`src/rtl/dual_p_if.sv`:
```
// dual_p_if: bus bundle for the DSP output register stage.
//   alu_out        : ALU/post-adder result into the P stage
//   p/pcout/p_fb   : P register output, cascade copy, feedback copy
//   patterndetect  : masked match of PATTERN
//   patternbdetect : masked match of ~PATTERN
//   overflow       : previous cycle matched PATTERN, current matches neither
//   underflow      : previous cycle matched ~PATTERN, current matches neither
// master drives alu_out; slave (the P stage) drives everything else.
interface dual_p_if #(
    parameter int unsigned P_WIDTH = 48
);
    logic [P_WIDTH-1:0] alu_out;
    logic [P_WIDTH-1:0] p;
    logic [P_WIDTH-1:0] pcout;
    logic [P_WIDTH-1:0] p_fb;
    logic               patterndetect;
    logic               patternbdetect;
    logic               overflow;
    logic               underflow;

    modport master (
        output alu_out,
        input  p, pcout, p_fb, patterndetect, patternbdetect, overflow, underflow
    );

    modport slave (
        input  alu_out,
        output p, pcout, p_fb, patterndetect, patternbdetect, overflow, underflow
    );
endinterface

```
`src/rtl/dual_p.sv`:
```
// dual_p: output register stage of the DSP slice datapath.
// Captures the ALU result into P, drives the P feedback and PCOUT cascade,
// and performs masked pattern / pattern-bar detection with overflow and
// underflow flags built from the previous cycle's detect history.
// Ports:
//   clk  : clock
//   rstp : synchronous active-high reset of P, detect and history registers
//   cep  : clock enable for every register in this block
//   bus  : dual_p_if slave (alu_out in; p, pcout, p_fb, flags out)
// Optional feature macro: AUTORESET_PATDET_EN (PREG=1 only) clears P and the
// detect registers on the edge after a registered pattern match.
module dual_p #(
    parameter int unsigned        P_WIDTH            = 48,
    parameter int unsigned        PREG               = 1,
    parameter logic [P_WIDTH-1:0] PATTERN            = '0,
    parameter logic [P_WIDTH-1:0] MASK               = P_WIDTH'(48'h3FFF_FFFF_FFFF),
    parameter string              USE_PATTERN_DETECT = "PATDET"
) (
    input  logic     clk,
    input  logic     rstp,
    input  logic     cep,
    dual_p_if.slave  bus
);

    localparam bit DET_EN = (USE_PATTERN_DETECT == "PATDET");

    logic               pd_c;
    logic               pbd_c;
    logic [P_WIDTH-1:0] p_sel;
    logic               pd_sel;
    logic               pbd_sel;
    logic               pd_past;
    logic               pbd_past;

    // Masked compare of the live ALU result against PATTERN and ~PATTERN.
    assign pd_c  = ((bus.alu_out ^ PATTERN)  & ~MASK) == '0;
    assign pbd_c = ((bus.alu_out ^ ~PATTERN) & ~MASK) == '0;

    generate
        if (PREG == 1) begin : g_preg
            logic [P_WIDTH-1:0] p_q;
            logic               pd_q;
            logic               pbd_q;

            // P and detect registers; autoreset (when built) sits between
            // reset and normal load in priority.
            always_ff @(posedge clk) begin
                if (rstp) begin
                    p_q   <= '0;
                    pd_q  <= 1'b0;
                    pbd_q <= 1'b0;
                end
`ifdef AUTORESET_PATDET_EN
                else if (cep && pd_q) begin
                    p_q   <= '0;
                    pd_q  <= 1'b0;
                    pbd_q <= 1'b0;
                end
`endif
                else if (cep) begin
                    p_q   <= bus.alu_out;
                    pd_q  <= pd_c;
                    pbd_q <= pbd_c;
                end
            end

            assign p_sel   = p_q;
            assign pd_sel  = pd_q;
            assign pbd_sel = pbd_q;
        end else begin : g_comb
            assign p_sel   = bus.alu_out;
            assign pd_sel  = pd_c;
            assign pbd_sel = pbd_c;
        end
    endgenerate

    // Detect history. During an autoreset the pre-clear pd (1) and pbd are
    // exactly what pd_sel/pbd_sel hold, so one load path covers both cases.
    always_ff @(posedge clk) begin
        if (rstp) begin
            pd_past  <= 1'b0;
            pbd_past <= 1'b0;
        end else if (cep) begin
            pd_past  <= pd_sel;
            pbd_past <= pbd_sel;
        end
    end

    assign bus.p              = p_sel;
    assign bus.pcout          = p_sel;
    assign bus.p_fb           = p_sel;
    assign bus.patterndetect  = DET_EN & pd_sel;
    assign bus.patternbdetect = DET_EN & pbd_sel;
    // Left the matched region: was a match last cycle, neither match now.
    assign bus.overflow       = DET_EN & pd_past  & ~pd_sel & ~pbd_sel;
    assign bus.underflow      = DET_EN & pbd_past & ~pd_sel & ~pbd_sel;

endmodule

```
`src/flat_wrapper.sv`:
```
// flat-port wrapper written by rule: the top's interface ports become plain ports
module dual_p_flat 
#(
    parameter int unsigned        P_WIDTH            = 48,
    parameter int unsigned        PREG               = 1,
    parameter logic [P_WIDTH-1:0] PATTERN            = '0,
    parameter logic [P_WIDTH-1:0] MASK               = P_WIDTH'(48'h3FFF_FFFF_FFFF),
    parameter string              USE_PATTERN_DETECT = "      "
)
  (clk, rstp, cep, bus_alu_out, bus_p, bus_pcout, bus_p_fb, bus_patterndetect, bus_patternbdetect, bus_overflow, bus_underflow);
  dual_p_if #(.P_WIDTH(P_WIDTH)) bus_i ();
  input  logic clk;
  input  logic rstp;
  input  logic cep;
  input wire logic [$bits(bus_i.alu_out)-1:0] bus_alu_out;
  output wire logic [$bits(bus_i.p)-1:0] bus_p;
  output wire logic [$bits(bus_i.pcout)-1:0] bus_pcout;
  output wire logic [$bits(bus_i.p_fb)-1:0] bus_p_fb;
  output wire logic [$bits(bus_i.patterndetect)-1:0] bus_patterndetect;
  output wire logic [$bits(bus_i.patternbdetect)-1:0] bus_patternbdetect;
  output wire logic [$bits(bus_i.overflow)-1:0] bus_overflow;
  output wire logic [$bits(bus_i.underflow)-1:0] bus_underflow;
  assign bus_i.alu_out = bus_alu_out;
  assign bus_p = bus_i.p;
  assign bus_pcout = bus_i.pcout;
  assign bus_p_fb = bus_i.p_fb;
  assign bus_patterndetect = bus_i.patterndetect;
  assign bus_patternbdetect = bus_i.patternbdetect;
  assign bus_overflow = bus_i.overflow;
  assign bus_underflow = bus_i.underflow;
  dual_p #(.P_WIDTH(P_WIDTH), .PREG(PREG), .PATTERN(PATTERN), .MASK(MASK), .USE_PATTERN_DETECT(USE_PATTERN_DETECT)) u_core (.clk(clk), .rstp(rstp), .cep(cep), .bus(bus_i));
endmodule
```
`config.mk`:
```
export PLATFORM = ihp-sg13g2
export DESIGN_NAME = dual_p_flat
export DESIGN_NICKNAME = d
export VERILOG_FILES = /design/src/rtl/dual_p_if.sv /design/src/rtl/dual_p.sv /design/src/flat_wrapper.sv
export SDC_FILE = /design/constraint.sdc
export NUM_CORES = 1
export LEC_CHECK = 0
export ABC_AREA = 1
export ABC_CLOCK_PERIOD_IN_PS = 800
export BUFFER_PORTS_ARGS = -buffer_cell sg13g2_buf_2
export CAP_MARGIN = 20
export CORE_AREA = 22 22 158 147
export CTS_CLUSTER_DIAMETER = 120
export DETAILED_ROUTE_END_ITERATION = 6
export DIE_AREA = 0 0 180 169
export GPL_ROUTABILITY_DRIVEN = 0
export PLACE_DENSITY = 0.61
export SYNTH_ARGS = -nofsm -noshare
export SYNTH_HDL_FRONTEND = slang
export SYNTH_SLANG_ARGS = --single-unit
```
`constraint.sdc`:
```
create_clock -name clk -period 0.8 [get_ports clk]
set_clock_uncertainty 0.1 [all_clocks]
set_input_delay 0.04 -clock clk [delete_from_list [all_inputs] [get_ports clk]]
set_output_delay 0.04 -clock clk [all_outputs]
set_load 0.01 [all_outputs]
```
==> results of run 1 <==
layout make-up:
class,count,area [µm²]
clock buffers,9,131
fillers,986,8480
inverters,98,548
multi-input cells,192,1630
flip-flops and latches,48,2350
tie cells,52,377
repair buffers,269,2920
synthesized netlist by cell type:
library cell  number  share of area (%)
nand2_1          124                 16
buf_1            102                 13
inv_1             96                9.2
dfrbpq_1          48                 41
nor2b_1           28                4.5
nand2_2           20                3.8
nor2b_2           20                4.5
buf_16             6                4.8
buf_2              4               0.64
buf_8              3                1.2
buf_4              1               0.26
inv_2              1               0.13
inv_8              1               0.32
tiehi              1               0.13
tielo              1               0.13
power breakdown:
group	switching [mW]	internal [mW]
clock network	0.541	0.415
logic	0.530	0.659
registers	0.0938	3.41
total	1.17	4.48
final timing paths:
| kind | cells after the start | end | startpoint |
|---|---|---|---|
| worst max-delay path | 1 | bus_pcout[46] | u_core.bus.p[46] |
| worst min-delay path | 5 | u_core.bus.p[12] | rstp |
| worst max register to register | 3 | u_core.bus.p[2] | u_core.bus.p[2] |
| worst min register to register | 3 | u_core.bus.p[1] | u_core.bus.p[1] |
layer usage:
metal	GRT usage (%)	wire [µm]	share of wire (%)	vias to the layer above
Metal3	11.2	7000	49	10
Metal5	0	0	0	-
Metal1	-	-	-	1581
Metal2	14.6	7320	51	1200
Metal4	0	21	0.15	0
stage by stage:
step / hold WS [ns] / worst slack (ns) / utilization [%] / power (mW) / setup TNS, ns
after CTS: -0.0217 / 0.0675 / 48.4 / 5.72 / 0
final: -0.00859 / 0.0823 / 48.4 / 5.65 / 0
after global placement: 0.159 / 0.0239 / 42.7 / 4.57 / 0
after global routing: -0.0204 / 0.0121 / 48.4 / 5.92 / 0
after detailed placement: 0.163 / -0.152 / 42.7 / 4.59 / -1.17
after floorplan: 0.0906 / 0.196 / - / 4.20 / 0
cell usage in the layout, fill, tap and decap left out, types with 9 or more instances in the layout:
master         instances
nand2_2               20
nor2b_2               20
buf_1                  9
inv_1                 96
nand2_1              124
nor2b_1               28
buf_2                199
dlygate4sd3_1         49
dfrbpq_1              48
buf_4                 13
tiehi                 48
cell families after synthesis:
| kind of cell | synth area share, % |
|---|---|
| buffers and inverters | 29.6 |
| DFF | 41.4 |
| other | 0.256 |
| and+or+nand+nor | 28.7 |
==> key figures, run 1 <==
Status
  – Status: complete, but fails checks
  – Failing checks: hold timing

Synth
  – Distinct cells, synth: 15
  – Seq/Total Area, Yosys: approximately 41%
  – Yosys warns: 1
  – FF+latch count, synth: 48
  – Average size of a mapped cell: between 10 and 15 µm²
  – Synth Cell Area: approximately 5700 µm²
  – Mapped Cells: 456

CTS
  – Post-CTS resize count: 0
  – Clock Pin Slew Worst Setup and Hold Paths: about 0.050 ns
  – Latest clock arrival within the worst-skew pair: roughly 0.23 ns
  – CTS tree: built
  – Cts hold-fix bufs: 49
  – Post-CTS Setup Inserts: 0
  – CTS sink cnt: 48
  – Total CTS buffers: 9
  – Clk buf depth: 2
  – CTS H-Tree Depth: 3
  – CTS Root Cell: buf_4

Setup path
  – WP data arrival: about 0.58 ns
  – Setup crit start kind: flop
  – Slowest CP cell: dfrbpq_1
  – CP cell instances: buf_2
  – Crit-path max FO: 4
  – Crit path buf inv count: 1
  – Critical Path End Type: primary output
  – Critical path's top delay family: flip-flops
  – Worst endpoint required time: 0.66 ns
  – Critical path type: reg -> out
  – R2R Setup Slk: around 0.17 ns
  – Slowest Stage Delay on Critical Path: 0.23 ns

Placed design
  – Post-DP HPWL: 11.5 mm
  – Placed Area: between 7000 and 8000 µm²
  – I/O Buffers: 194
  – Post-Place Cells: 610

Cells and area
  – # nets final: about 720
  – Count of non-filler cells in the finished layout: about 670
  – Antenna diodes: 0
  – Design area: 7950 µm²
  – Share of layout cells above drive strength 1: around two fifths
  – Synthesis-to-finish area growth: 40.1%
  – Max reg flops: 48

Die
  – Die Y: 169 µm
  – Die area: 30400 µm²
  – Initial Utilization: 34.5%
  – Die W: ~180 µm
  – Std-Cell Core Area: between 15000 and 20000 µm²
  – Tap cells: 0
  – Ports: 199
  – Rows: 32

Pwr
  – PwrDens: 710 nW/µm²
  – Leak pwr: between 500 and 600 nW
  – IR Drop Worst-Case VDD: 16.6 mV

Route
  – Vias post-DR: 2791
  – Initial drt markers: 43
  – Post-DR vias/cell: approximately 4.2
  – Post-DRT Antenna Nets: 0
  – DR WL/cell: between 20 and 25 µm
  – Total Routed Length: about 14 mm
  – Drt drc: 0
  – Total iterations of the first detailed-routing run: 4

STA
  – Worst Tran Pin Value: 0.268 ns
  – Worst rel slew slack: between 80% and 90%
  – Max-fanout violation count: 0
  – Final period util: about nine tenths
  – Fmax: approximately 1400 MHz
  – Fin. max-slew vios: 0
  – Final setup viols: 0
  – Hold slack: -0.00859 ns
  – Min Tclk post-route: a little over 0.7 ns
  – RSZ-0062 raised after global routing: false
  – Hold Vio Cnt, Final: 2

Global route
  – Vias in the first global route: 3079
  – GR Overflow Total: 0
  – Initial antenna violation count: 0
  – Total track usage: approximately 6.4%
  – Largest net degree at the start of global routing: 9
  – First-pass GRT wire length: 21.5 mm

Job
  – Max Cap Viol: 0

Hold path
  – Hold crit path type: in -> reg
(Power assumes the default switching activity.)
==> inputs of run 2 (changes only) <==
==> constraint.sdc (replaced) <==
create_clock -name clk -period 0.8 [get_ports clk]
set_clock_uncertainty 0.1 [all_clocks]
set_input_delay 0.08 -clock clk [delete_from_list [all_inputs] [get_ports clk]]
set_output_delay 0.08 -clock clk [all_outputs]
set_load 0.01 [all_outputs]
==> run 2 against run 1 <==
  * The flow now finishes without violations
  * Combinational power barely moved
  * Worst hold slack improved by 0.057 ns
  * Setup slack got worse by 0.021 ns
  * Sequential power barely moved
  * First-iteration DRC count rose by 33%
  * Clock power fell by 3.0%
  * Via count rose by 1.7%
  * Critical endpoint is now bus_pcout[22]
  * Largest power group unchanged
  * Highest routed layer is now Metal5
==> key figures, run 2 (same netlist as run 1, synthesis figures left out) <==
CTS
  – CTS Root Cell: buf_4
  – Clk buf depth: 2 (unchanged)
  – CTS H-Tree Depth: 3 (unchanged)
  – Post-CTS Setup Inserts: 0 (unchanged)
  – CTS sink cnt: 48 (unchanged)
  – Total CTS buffers: 9 (unchanged)
  – Clock Pin Slew Worst Setup and Hold Paths: 0.04 ns (about the same)
  – CTS tree: built
  – Latest clock arrival within the worst-skew pair: 0.23 ns (about the same)

Route
  – Vias post-DR: 2839 (+1.7%)
  – Initial drt markers: 57 (+33%)
  – Post-DRT Antenna Nets: 0 (unchanged)
  – Post-DR vias/cell: 4.22 (+1.1%)
  – Drt drc: 0 (unchanged)
  – DR WL/cell: 21.0 µm (-2.0%)
  – Total iterations of the first detailed-routing run: 4 (unchanged)
  – Total Routed Length: 14.1 mm (-1.4%)

Setup path
  – Worst endpoint required time: 0.62 ns (-0.04 ns)
  – Critical path's top delay family: flip-flops
  – Slowest Stage Delay on Critical Path: 0.22 ns (about the same)
  – Critical path type: reg -> out
  – Slowest CP cell: dfrbpq_1
  – WP data arrival: 0.56 ns (-0.02 ns)
  – WP depth: 1 (unchanged)
  – Crit path from: u_core.bus.p[22]
  – Critical Path End Type: primary output
  – Crit-path max FO: 4 (unchanged)
  – Reg2reg path depth: 3 (unchanged)
  – Crit path buf inv count: 1 (unchanged)
  – Setup crit start kind: flop
  – CP cell instances: buf_2
  – Critical R2R Launch: u_core.bus.p[28]

Placed design
  – Post-Place Cells: 614 (+0.66%)
  – I/O Buffers: 194 (unchanged)
  – Post-DP HPWL: 11.3 mm (-1.4%)

STA
  – Min Tclk post-route: 0.739 ns (+0.0212 ns)
  – Fin. max-slew vios: 0 (unchanged)
  – Max-fanout violation count: 0 (unchanged)
  – Final period util: 92.4% (+2.7 points)
  – Fmax: 1350 MHz (-2.9%)
  – Final setup viols: 0 (unchanged)
  – Worst Tran Pin Value: 0.123 ns (-0.145 ns)
  – Hold slack: 0.0485 ns (+0.0570 ns)
  – RSZ-0062 raised after global routing: false
  – Worst rel slew slack: 95.1% (+5.8 points)
  – Setup TNS: 0 ns (unchanged)
  – Hold Vio Cnt, Final: 0 (-2)

Die
  – Die W: 180 µm (unchanged)
  – Rows: 32 (unchanged)
  – Ports: 199 (unchanged)
  – Die Y: 169 µm (unchanged)
  – Std-Cell Core Area: 16400 µm² (unchanged)
  – Die area: 30400 µm² (unchanged)
  – Tap cells: 0 (unchanged)
  – Initial Utilization: 34.5% (unchanged)

Cells and area
  – Fill count: 997 (+1.1%)
  – Commonest non-fill, non-tap cell in the layout: buf_2
  – Max reg flops: 48 (unchanged)
  – # nets final: 725 (+0.55%)
  – Fin util: 48.6% (+0.18 points)
  – Count of non-filler cells in the finished layout: 672 (+0.60%)
  – Leading cell types in the layout, fill and taps excluded: buf_2, nand2_1, inv_1
  – Share of layout cells above drive strength 1: 40.2% (+0.96 points)
  – Synthesis-to-finish area growth: 40.6%
  – Antenna diodes: 0 (unchanged)

Global route
  – Total track usage: 6.28% (-0.074 points)
  – Largest net degree at the start of global routing: 9 (unchanged)
  – First-pass GRT wire length: 21.3 mm (-1.0%)
  – Initial antenna violation count: 0 (unchanged)
  – GR Overflow Total: 0 (unchanged)
  – Vias in the first global route: 3087 (+0.26%)

Pwr
  – Leak pwr: 588 nW (-0.32%)
  – IR Drop Worst-Case VDD: 14.4 mV (-13%)
  – Sw power: 1.13 mW (-2.7%)
  – PwrDens: 705 nW/µm² (-0.73%)
  – Pwr Total: 5.63 mW (-0.37%)
  – Int Power: 4.49 mW (+0.23%)
  – Flop pwr share: 62.4% (+0.4 points)
  – Clock Power Share: 16.5% (-0.4 points)
  – Switching Fraction: 20.2% (-0.47 points)
  – Logic pwr share: 21.1% (about the same)

Hold path
  – Hold crit path type: in -> reg
  – HP Start: rstp
  – Hold path cells: 5 (unchanged)

Status
  – Status: finished, final reports clean

Job
  – Max Cap Viol: 0 (unchanged)
[run 2: metrics by stage]
stage / instance area, µm² / worst slack, ns
detailed placement: 7030 / -0.00633
floorplan: 6040 / 0.156
global route: 7980 / 0.00125
CTS: 7970 / 0.0307
global placement: 7030 / 0.0120
finish: 7980 / 0.0610
[run 2: metal layers]
layer	vias up	global-route usage, %	routed length [µm]
Metal5	-	0	6
Metal2	1221	14.7	7200
Metal3	29	10.8	6810
Metal4	2	0	127
Metal1	1587	-	-
[run 2: cell type report]
cell class	count	area [µm²]	share of cell area, %
timing repair buffer	273	2930	36.7
sequential	48	2370	29.6
multi-input combinational	192	1630	20.4
inverter	98	548	6.87
tie	52	377	4.73
clock buffer	9	131	1.64
[run 2: power groups by stage]
stage	sequential (mW)	combinational, mW	clock [mW]
after floorplan	3.55	0.646	0
after global placement	3.54	1.03	0
after detailed placement	3.55	1.04	0
after CTS	3.50	1.19	0.999
after global routing	3.53	1.29	1.06
final	3.51	1.19	0.928
[run 2: path summary, 6_finish.rpt]
check / end / slack [ns]
max: bus_pcout[22] / 0.06
min: u_core.bus.p[4] / 0.05
max reg2reg: u_core.bus.p[28] / 0.18
min reg2reg: u_core.bus.p[13] / 0.28
[run 2: timing repair]
action / in CTS / in global routing
setup endpoints to repair: 0 / 21
endpoints found under the hold margin: 48 / 0
hold buffers: 49 / 0
gates resized for setup: 0 / 8
==> inputs of run 3 (changes only) <==
Settings changed: CORE_AREA 22 22 158 147 to 22 22 168 157, CTS_BUF_LIST from default to sg13g2_buf_16, CTS_CLUSTER_DIAMETER 120 to 80, DIE_AREA 0 0 180 169 to 0 0 190 179, PLACE_DENSITY 0.61 to 0.54.
==> run 3 against run 2 <==
  * Die area is 12% higher
  * Cell area shrank 5.0%
  * Via count shrank 9.9%
  * Routed wire length fell by 4.9%
  * Global-route usage shrank 0.96 points
  * Critical path type unchanged
  * Largest cell class is now registers
==> key figures, run 3 (same netlist as run 1, synthesis figures left out) <==
Pwr
  – Flop pwr share: 50.7% (-12 points)
  – Switching Fraction: 18.9% (-1.2 points)
  – Clock Power Share: 34.0% (+18 points)
  – IR Drop Worst-Case VDD: 20.3 mV (+41%)
  – Logic pwr share: 15.3% (-5.8 points)
  – Sw power: 1.31 mW (+16%)
  – PwrDens: 916 nW/µm² (+30%)
  – Int Power: 5.62 mW (+25%)
  – Leak pwr: 780 nW (+33%)

Setup path
  – Crit path buf inv count: 1 (unchanged)
  – Crit-path max FO: 4 (unchanged)
  – Worst endpoint required time: 0.62 ns (about the same)
  – Slowest Stage Delay on Critical Path: 0.22 ns (about the same)
  – CP cell instances: buf_2
  – Setup crit start kind: flop
  – Critical Path End Type: primary output
  – Slowest CP cell: dfrbpq_1
  – WP data arrival: 0.49 ns (-0.07 ns)
  – Critical path type: reg -> out
  – Critical path's top delay family: flip-flops

Route
  – Routed wl Metal4: 25 µm (-80%)
  – Vias post-DR: 2558 (-9.9%)
  – Initial drt markers: 76 (+33%)
  – Wl on Metal2: 6.62 mm (-8.0%)
  – Top sig layer: Metal4
  – Post-DRT Antenna Nets: 0 (unchanged)
  – Wire length on Metal3: 6.80 mm (-0.16%)
  – DR WL/cell: 21.7 µm (+2.9%)
  – Drt drc: 0 (unchanged)
  – Post-DR vias/cell: 4.12 (-2.5%)
  – Total iterations of the first detailed-routing run: 4 (unchanged)
  – Total Routed Length: 13.4 mm (-4.9%)

Die
  – Tap cells: 0 (unchanged)
  – Die Y: 179 µm (+5.9%)
  – Ports: 199 (unchanged)
  – Die W: 190 µm (+5.6%)
  – Die area: 34000 µm² (+12%)
  – Std-Cell Core Area: 19300 µm² (+17%)
  – Initial Utilization: 29.4% (-5.1 points)
  – Rows: 35 (+9.4%)

Cells and area
  – Fin util: 39.2% (-9.3 points)
  – Share of layout cells above drive strength 1: 42.7% (+2.5 points)
  – Leading cell types in the layout, fill and taps excluded: buf_2, nand2_1, inv_1
  – Synthesis-to-finish area growth: 33.5%
  – Max reg flops: 48 (unchanged)
  – Commonest non-fill, non-tap cell in the layout: buf_2
  – # nets final: 674 (-7.0%)
  – Antenna diodes: 0 (unchanged)

STA
  – Max-fanout violation count: 0 (unchanged)
  – Worst Tran Pin Value: 0.115 ns (-0.00827 ns)
  – Min Tclk post-route: 0.669 ns (-0.0697 ns)
  – Fin. max-slew vios: 0 (unchanged)
  – Final period util: 83.7% (-8.7 points)
  – RSZ-0062 raised after global routing: false
  – Fmax: 1490 MHz (+10%)
  – Final setup viols: 0 (unchanged)
  – Worst rel slew slack: 95.4% (+0.33 points)
  – Hold Vio Cnt, Final: 0 (unchanged)
  – Setup TNS: 0 ns (unchanged)

CTS
  – Cts hold-fix bufs: 0 (-100%)
  – Post-CTS resize count: 0 (unchanged)
  – Clk buf depth: 2 (unchanged)
  – CTS sink cnt: 48 (unchanged)
  – CTS Root Cell: buf_16
  – CTS H-Tree Depth: 3 (unchanged)
  – Post-CTS Setup Inserts: 0 (unchanged)
  – CTS tree: built
  – Total CTS buffers: 9 (unchanged)
  – Latest clock arrival within the worst-skew pair: 0.16 ns (-0.07 ns)
  – Clock Pin Slew Worst Setup and Hold Paths: 0.02 ns (-0.02 ns)

Status
  – Status: finished, final reports clean

Global route
  – Total track usage: 5.32% (-0.96 points)
  – Vias in the first global route: 2810 (-9.0%)
  – Initial antenna violation count: 0 (unchanged)
  – Largest net degree at the start of global routing: 9 (unchanged)
  – First-pass GRT wire length: 19.8 mm (-7.2%)
  – GR Overflow Total: 0 (unchanged)

Placed design
  – I/O Buffers: 194 (unchanged)
  – Post-DP HPWL: 11.5 mm (+1.9%)

Hold path
  – Hold crit path type: in -> reg

Job
  – Max Cap Viol: 0 (unchanged)
run 3: tightest hold or removal path, delay by kind of cell:
kind | cells | cell delay (ns)
buf+inv | 2 | 0.09
simple gates | 3 | 0.10
run 3: metrics by stage:
stage | instance area, µm² | hold slack, ns | setup WS (ns) | cells | power (mW)
finish | 7580 | 0.0374 | 0.131 | 621 | 6.94
global route | 7580 | 0.0241 | 0.0839 | 621 | 7.22
CTS | 7580 | 0.0209 | 0.114 | 621 | 7.03
detailed placement | 7170 | 0.203 | 0.00663 | 612 | 4.63
global placement | 7170 | 0.199 | 0.0102 | 612 | 4.61
floorplan | 6040 | 0.131 | 0.156 | 506 | 4.20
run 3: per-layer routing:
layer / vias to the layer above / GRT usage (%)
Metal5: - / 0
Metal2: 1064 / 11.8
Metal4: 0 / 0
Metal1: 1488 / -
Metal3: 6 / 9.66
run 3: power groups by stage:
stage | sequential [mW] | clock [mW] | combinational, mW
5_1_grt | 3.54 | 2.51 | 1.17
3_3_place_gp | 3.54 | 0 | 1.08
2_1_floorplan | 3.55 | 0 | 0.646
3_5_place_dp | 3.55 | 0 | 1.08
6_report | 3.52 | 2.36 | 1.06
4_1_cts | 3.52 | 2.42 | 1.08
run 3: layout make-up:
| type | instances | area (µm²) |
|---|---|---|
| inverter | 98 | 548 |
| fill | 1280 | 11700 |
| sequential | 48 | 2350 |
| clock buffer | 9 | 408 |
| multi-input combinational | 192 | 1630 |
| timing repair buffer | 222 | 2270 |
| tie | 52 | 377 |
run 3: path summary, 6_finish.rpt:
check,start,end,slack [ns],cells after the start
min reg2reg,u_core.bus.p[8],u_core.bus.p[8],0.27,3
min,bus_alu_out[11],u_core.bus.p[11],0.04,5
max reg2reg,u_core.bus.p[29],u_core.bus.p[29],0.19,3
max,u_core.bus.p[36],bus_p[36],0.13,1
